--- src/rtl/fifo_wr_arbiter_pkg.sv ---
// ---------------------------------------------------------------------------
// fifo_arb_pkg
//   Shared types and constants for the FIFO write-port arbiter.
//   - arb_state_t : arbiter FSM states (IDLE, OWN)
//   - id_width()  : width of a requester index, never less than 1
//   - DEF_*       : default parameter values for the arbiter
// ---------------------------------------------------------------------------
package fifo_arb_pkg;

    typedef enum logic {
        IDLE = 1'b0,
        OWN  = 1'b1
    } arb_state_t;

    localparam int DEF_N_REQ      = 4;
    localparam int DEF_DATA_WIDTH = 8;
    localparam int DEF_MAX_BURST  = 4;

    function automatic int id_width(input int n);
        return (n > 1) ? $clog2(n) : 1;
    endfunction

endpackage : fifo_arb_pkg

--- src/rtl/fifo_wr_arbiter_rr_pick.sv ---
// ---------------------------------------------------------------------------
// rr_pick
//   Combinational rotating find-first. Scans req starting at rr_ptr and
//   walking upward, wrapping from N_REQ-1 back to 0; reports the first set
//   bit found.
//   Ports:
//     req    in  N_REQ  request vector
//     rr_ptr in  ID_W   index with highest priority this scan
//     valid  out 1      at least one request set
//     index  out ID_W   winning requester index (0 when !valid)
// ---------------------------------------------------------------------------
module rr_pick
    import fifo_arb_pkg::*;
#(
    parameter int N_REQ = DEF_N_REQ,
    parameter int ID_W  = id_width(DEF_N_REQ)
) (
    input  logic [N_REQ-1:0] req,
    input  logic [ID_W-1:0]  rr_ptr,
    output logic             valid,
    output logic [ID_W-1:0]  index
);

    always_comb begin
        int             pos;
        logic [ID_W-1:0] cand;
        valid = 1'b0;
        index = '0;
        pos   = 0;
        cand  = '0;
        for (int i = 0; i < N_REQ; i++) begin
            pos = int'(rr_ptr) + i;
            if (pos >= N_REQ) begin
                pos = pos - N_REQ;
            end
            cand = ID_W'(pos);
            if (!valid && req[cand]) begin
                valid = 1'b1;
                index = cand;
            end
        end
    end

endmodule : rr_pick

--- src/rtl/fifo_wr_arbiter.sv ---
// ---------------------------------------------------------------------------
// fifo_wr_arbiter
//   Round-robin arbiter sharing the single write port of the asynchronous
//   FIFO among N_REQ write-domain requesters. One owner at a time is granted
//   for up to MAX_BURST words; its data and push are forwarded to the FIFO
//   and it is stalled while the FIFO reports full.
//   Ports:
//     w_clk     in  1                 write-domain clock
//     w_rst_n   in  1                 asynchronous active-low reset
//     req       in  N_REQ             per-requester valid, held until acked
//     req_data  in  N_REQ*DATA_WIDTH  packed requester data
//     ack       out N_REQ             one-hot word-accepted strobe
//     grant_id  out $clog2(N_REQ)     current owner index
//     busy      out 1                 high while an owner holds the port
//     w_push    out 1                 FIFO write strobe (already full-gated)
//     w_data    out DATA_WIDTH        FIFO write data
//     w_full    in  1                 FIFO full flag
// ---------------------------------------------------------------------------
module fifo_wr_arbiter
    import fifo_arb_pkg::*;
#(
    parameter int N_REQ      = DEF_N_REQ,
    parameter int DATA_WIDTH = DEF_DATA_WIDTH,
    parameter int MAX_BURST  = DEF_MAX_BURST
) (
    input  logic                        w_clk,
    input  logic                        w_rst_n,
    input  logic [N_REQ-1:0]            req,
    input  logic [N_REQ*DATA_WIDTH-1:0] req_data,
    output logic [N_REQ-1:0]            ack,
    output logic [$clog2(N_REQ)-1:0]    grant_id,
    output logic                        busy,
    output logic                        w_push,
    output logic [DATA_WIDTH-1:0]       w_data,
    input  logic                        w_full
);

    localparam int ID_W  = id_width(N_REQ);
    localparam int CNT_W = $clog2(MAX_BURST + 1);
    localparam logic [CNT_W-1:0] LAST_CNT = CNT_W'(MAX_BURST - 1);

    arb_state_t      state;
    logic [ID_W-1:0] owner;
    logic [ID_W-1:0] rr_ptr;
    logic [CNT_W-1:0] burst_cnt;

    logic [DATA_WIDTH-1:0] data_arr [N_REQ];
    logic                  own;
    logic                  owner_req;
    logic                  push;
    logic                  rel;
    logic [ID_W-1:0]       next_ptr;
    logic [ID_W-1:0]       pick_ptr;
    logic                  pick_valid;
    logic [ID_W-1:0]       pick_idx;

    always_comb begin
        for (int i = 0; i < N_REQ; i++) begin
            data_arr[i] = req_data[i*DATA_WIDTH +: DATA_WIDTH];
        end
    end

    assign own       = (state == OWN);
    assign owner_req = req[owner];
    assign push      = own && owner_req && !w_full;
    // Release on the last word of a burst, or as soon as the owner withdraws.
    assign rel       = own && ((push && (burst_cnt == LAST_CNT)) || !owner_req);
    assign next_ptr  = (owner == ID_W'(N_REQ - 1)) ? '0 : owner + 1'b1;
    // In OWN the picker already looks from owner+1, so a handoff needs no
    // extra cycle and the current owner naturally ranks last.
    assign pick_ptr  = own ? next_ptr : rr_ptr;

    rr_pick #(
        .N_REQ (N_REQ),
        .ID_W  (ID_W)
    ) u_rr_pick (
        .req    (req),
        .rr_ptr (pick_ptr),
        .valid  (pick_valid),
        .index  (pick_idx)
    );

    always_comb begin
        ack        = '0;
        ack[owner] = push;
    end

    assign w_push   = push;
    assign w_data   = own ? data_arr[owner] : '0;
    assign grant_id = owner;
    assign busy     = own;

    always_ff @(posedge w_clk or negedge w_rst_n) begin
        if (!w_rst_n) begin
            state     <= IDLE;
            owner     <= '0;
            rr_ptr    <= '0;
            burst_cnt <= '0;
        end else begin
            case (state)
                IDLE: begin
                    if (pick_valid) begin
                        owner     <= pick_idx;
                        burst_cnt <= '0;
                        state     <= OWN;
                    end
                end
                OWN: begin
                    if (rel) begin
                        rr_ptr    <= next_ptr;
                        burst_cnt <= '0;
                        if (pick_valid) begin
                            owner <= pick_idx;
                        end else begin
                            state <= IDLE;
                        end
                    end else if (push) begin
                        burst_cnt <= burst_cnt + 1'b1;
                    end
                end
                default: begin
                    state <= IDLE;
                end
            endcase
        end
    end

endmodule : fifo_wr_arbiter
--- config.mk ---
export PLATFORM = asap7
export DESIGN_NAME = fifo_wr_arbiter
export DESIGN_NICKNAME = d
export VERILOG_FILES = /design/src/rtl/fifo_wr_arbiter_pkg.sv /design/src/rtl/fifo_wr_arbiter_rr_pick.sv /design/src/rtl/fifo_wr_arbiter.sv
export SDC_FILE = /design/constraint.sdc
export NUM_CORES = 1
export LEC_CHECK = 0
export ABC_CLOCK_PERIOD_IN_PS = 960
export BUFFER_PORTS_ARGS = -buffer_cell BUFx2_ASAP7_75t_R
export CORE_ASPECT_RATIO = 1.1
export CORE_MARGIN = 0.75
export CORE_UTILIZATION = 52
export CORNER = WC
export DETAILED_ROUTE_END_ITERATION = 7
export PLACE_DENSITY_LB_ADDON = 0.08
export SETUP_SLACK_MARGIN = 5.0
export SYNTH_ARGS = -nofsm -noshare
export SYNTH_HDL_FRONTEND = slang
export SYNTH_SLANG_ARGS = --single-unit
--- constraint.sdc ---
# times in ps, capacitances in fF
create_clock -name w_clk -period 960 [get_ports w_clk]
set_clock_uncertainty 10 [all_clocks]
set_input_delay 144 -clock w_clk [delete_from_list [all_inputs] [get_ports w_clk]]
set_output_delay 144 -clock w_clk [all_outputs]
set_load 2 [all_outputs]
==> results.toml <==
[status]
status = "finished, final reports clean"

[route]
dr.pass1.iters = 2
drt-initial-drc-count = 39
wl_m2_um = 113
drc = 0
vias = 1408
ant_nets = 0
post_drt_wl_per_cell_um = 1.53
wirelength_um = 347
vias_per_cell = 6.20
wl_m3_um = 170
wl_m4_um = 48

[die]
die_h_um = 7.19
dieWidth_um = 6.68
die_area_um2 = 48.0
start_util_pct = 55.3
rows = 20
core_area_um2 = 27.7
pin_count = 55

[global_route]
grt_max_degree = 21
overflow = 0
first_global_vias = 1353
grt_pass1_wl_um = 555
track_usage_pct = 8.90

[sta]
fin_crit_sh_pct = 76.2
rsz0062_at_grt = "no"
max_freq_mhz = 1370
min_period_ps = 732
setup_tns_ps = 0
worst_pin_slew_ps = 205
finalMaxSlewViolations = 0
hold_violations = 0
setup_viol_count_final = 0
slew_headroom_pct = 36.0

[finish]
n_fill_cell = 166
fin_nets = 228
antenna_cells = 0
fin_area_um2 = 19.6
syn2layout_area_growth_pct = 27.9
final_util_pct = 70.7
finalNonFillerCells = 227
drive_gt1_share_pct = 55.6

[yosys]
ys_seq_area_share_pct = 19.8
yosys.area_share.simple_pct = 33.6
synthesis.area_um2 = 15.3
ys_warn_count = 1
ys_async_sr_fraction_pct = 100
syn_inst = 140
synth_fa_ha_area_share_pct = 0
yosysMostFrequentCell = "AO21x1"
synth-xor-area-share_pct = 2.09
ys_types = 28
synth_top_cell_by_area = "DFFASRHQNx1"
ys_ff_latch = 8
synth_common_cells = "23 x AO21x1, 16 x AND2x2, 14 x BUFx2"
synth_comb_area_leader = "simple AND/OR/NAND/NOR gates"
avgSynthCellArea_um2 = 0.109
ys_top_cells_by_area = "DFFASRHQNx1 20%, AO21x1 13%, AND2x2 9.1%, OA211x2 7.6%, BUFx2 6.7%"
ys.flop_type = "DFFASRHQNx1"
synth_compound_gate_area_share_pct = 32.6
synth_top_area_share_pct = 19.8

[critical_path]
end_kind = "output port"
worstSetupStartpointType = "flip-flop"
critPathSlowestCell = "DFFASRHQNx1"
path_class = "flip-flop to output port"
cp_cell_sequence = "INVx1 -> OA211x2 -> OR3x2 -> NOR2x2 -> AND3x2 -> BUFx2"
critPathArrivalTime_ps = 578
critPathTopFamily = "flip-flops"
r2r_setup_slack_ps = 402
crit_path_max_fanout = 15
reg2reg_depth = 5
cp.buffers_inverters = 2
required_ps = 806
cp.depth = 6
crit_path_max_incr_delay_ps = 155

[clock_network]
cts_resized = 0
cts_buffers = 3
cts.sinks = 8
root_buffer = "BUFx2"
clkSlewWorstSetupHoldPaths_ps = 23
cts_tree = "done"
postCtsSetupRepairBufs = 0
clock_latency_ps = 55
hold_buffers = 0
cts_max_level = 1
cts.path.max_buffers = 2

[worst_hold_path]
worstHoldPathCells = 1
min-delay-path-class = "flip-flop to flip-flop"

[power]
power_density_nw_per_um2 = 4670
p_leak_nw = 203
totalPowerFinal_uw = 91.5
ir_drop_uv = 3040

[placement]
dp.cells = 224
gp_congestion = 0.489
dp_hpwl_um = 286
portBuffers = 54
place_area_um2 = 19.4

[run]
cap_violations = 0
[kinds of logic (layout without fill, tap and decap cells)]
group / count (synthesis) / count (layout)
and+or+nand+nor: 56 / 56
AOI/OAI and AO/OA: 47 / 47
buffers and inverters: 26 / 66
DFF: 8 / 8
xor gates and xnor gates: 2 / 2
other: 1 / 8
[state kept, by name, indices dropped and copies added (netlist names)]
signal and cells:
grant_id 2, burst_cnt 3, busy 1, rr_ptr 2
[layer usage]
layer | part of all wire, % | track usage, %
M7 | 0 | 0
M5 | 4.3 | 2.31
M4 | 14 | 3.73
M6 | 0 | 0
M2 | 33 | 18.5
M3 | 49 | 18.7
[power by group]
group / internal [mW] / switching (mW)
clock: 0.00248 / 0.00239
combinational: 0.0380 / 0.0303
sequential: 0.0112 / 0.00694
total: 0.0517 / 0.0397
[final timing paths]
check / from / end
max: grant_id[1]$_DFFE_PN0P_ / ack[3]
min: burst_cnt[2]$_DFFE_PN0P_ / burst_cnt[2]$_DFFE_PN0P_
max reg2reg: grant_id[0]$_DFFE_PN0P_ / grant_id[0]$_DFFE_PN0P_
min reg2reg: burst_cnt[2]$_DFFE_PN0P_ / burst_cnt[2]$_DFFE_PN0P_
max in group asynchronous: w_rst_n / burst_cnt[0]$_DFFE_PN0P_
min in group asynchronous: w_rst_n / rr_ptr[1]$_DFFE_PN0P_
[metrics by stage]
step,hold WS (ps),setup slack [ps]
after CTS,76.2,227
after floorplan,72.6,435
after detailed placement,76.8,289
after global routing,74.5,200
after global placement,76.6,299
final,75.7,228
[cell type report]
cell class              count  area [µm²]  share of cell area (%)
clock buffers               3       0.219                    1.12
well taps                  40        1.17                    5.95
inverters                   8       0.350                    1.79
multi-input cells         105        10.5                    53.4
repair buffers             55        4.01                    20.5
flip-flops and latches      8        3.03                    15.5
tie cells                   8       0.350                    1.79
[cell usage in the layout (no fill, tap or decap), drive strengths merged, types with 2 or more instances in the layout]
master,synthesis,layout
OR4,4,4
AO21,23,23
AND2,16,16
OR3,2,2
OA211,10,10
AND4,4,4
DFFASRHQN,8,8
AOI211,2,2
TIEHI,1,8
AOI21,4,4
NAND2,6,6
NOR2,8,8
XOR2,2,2
AND3,6,6
OR2,10,10
OAI21,3,3
BUF,18,58
INV,8,8
(Power assumes the default switching activity.)
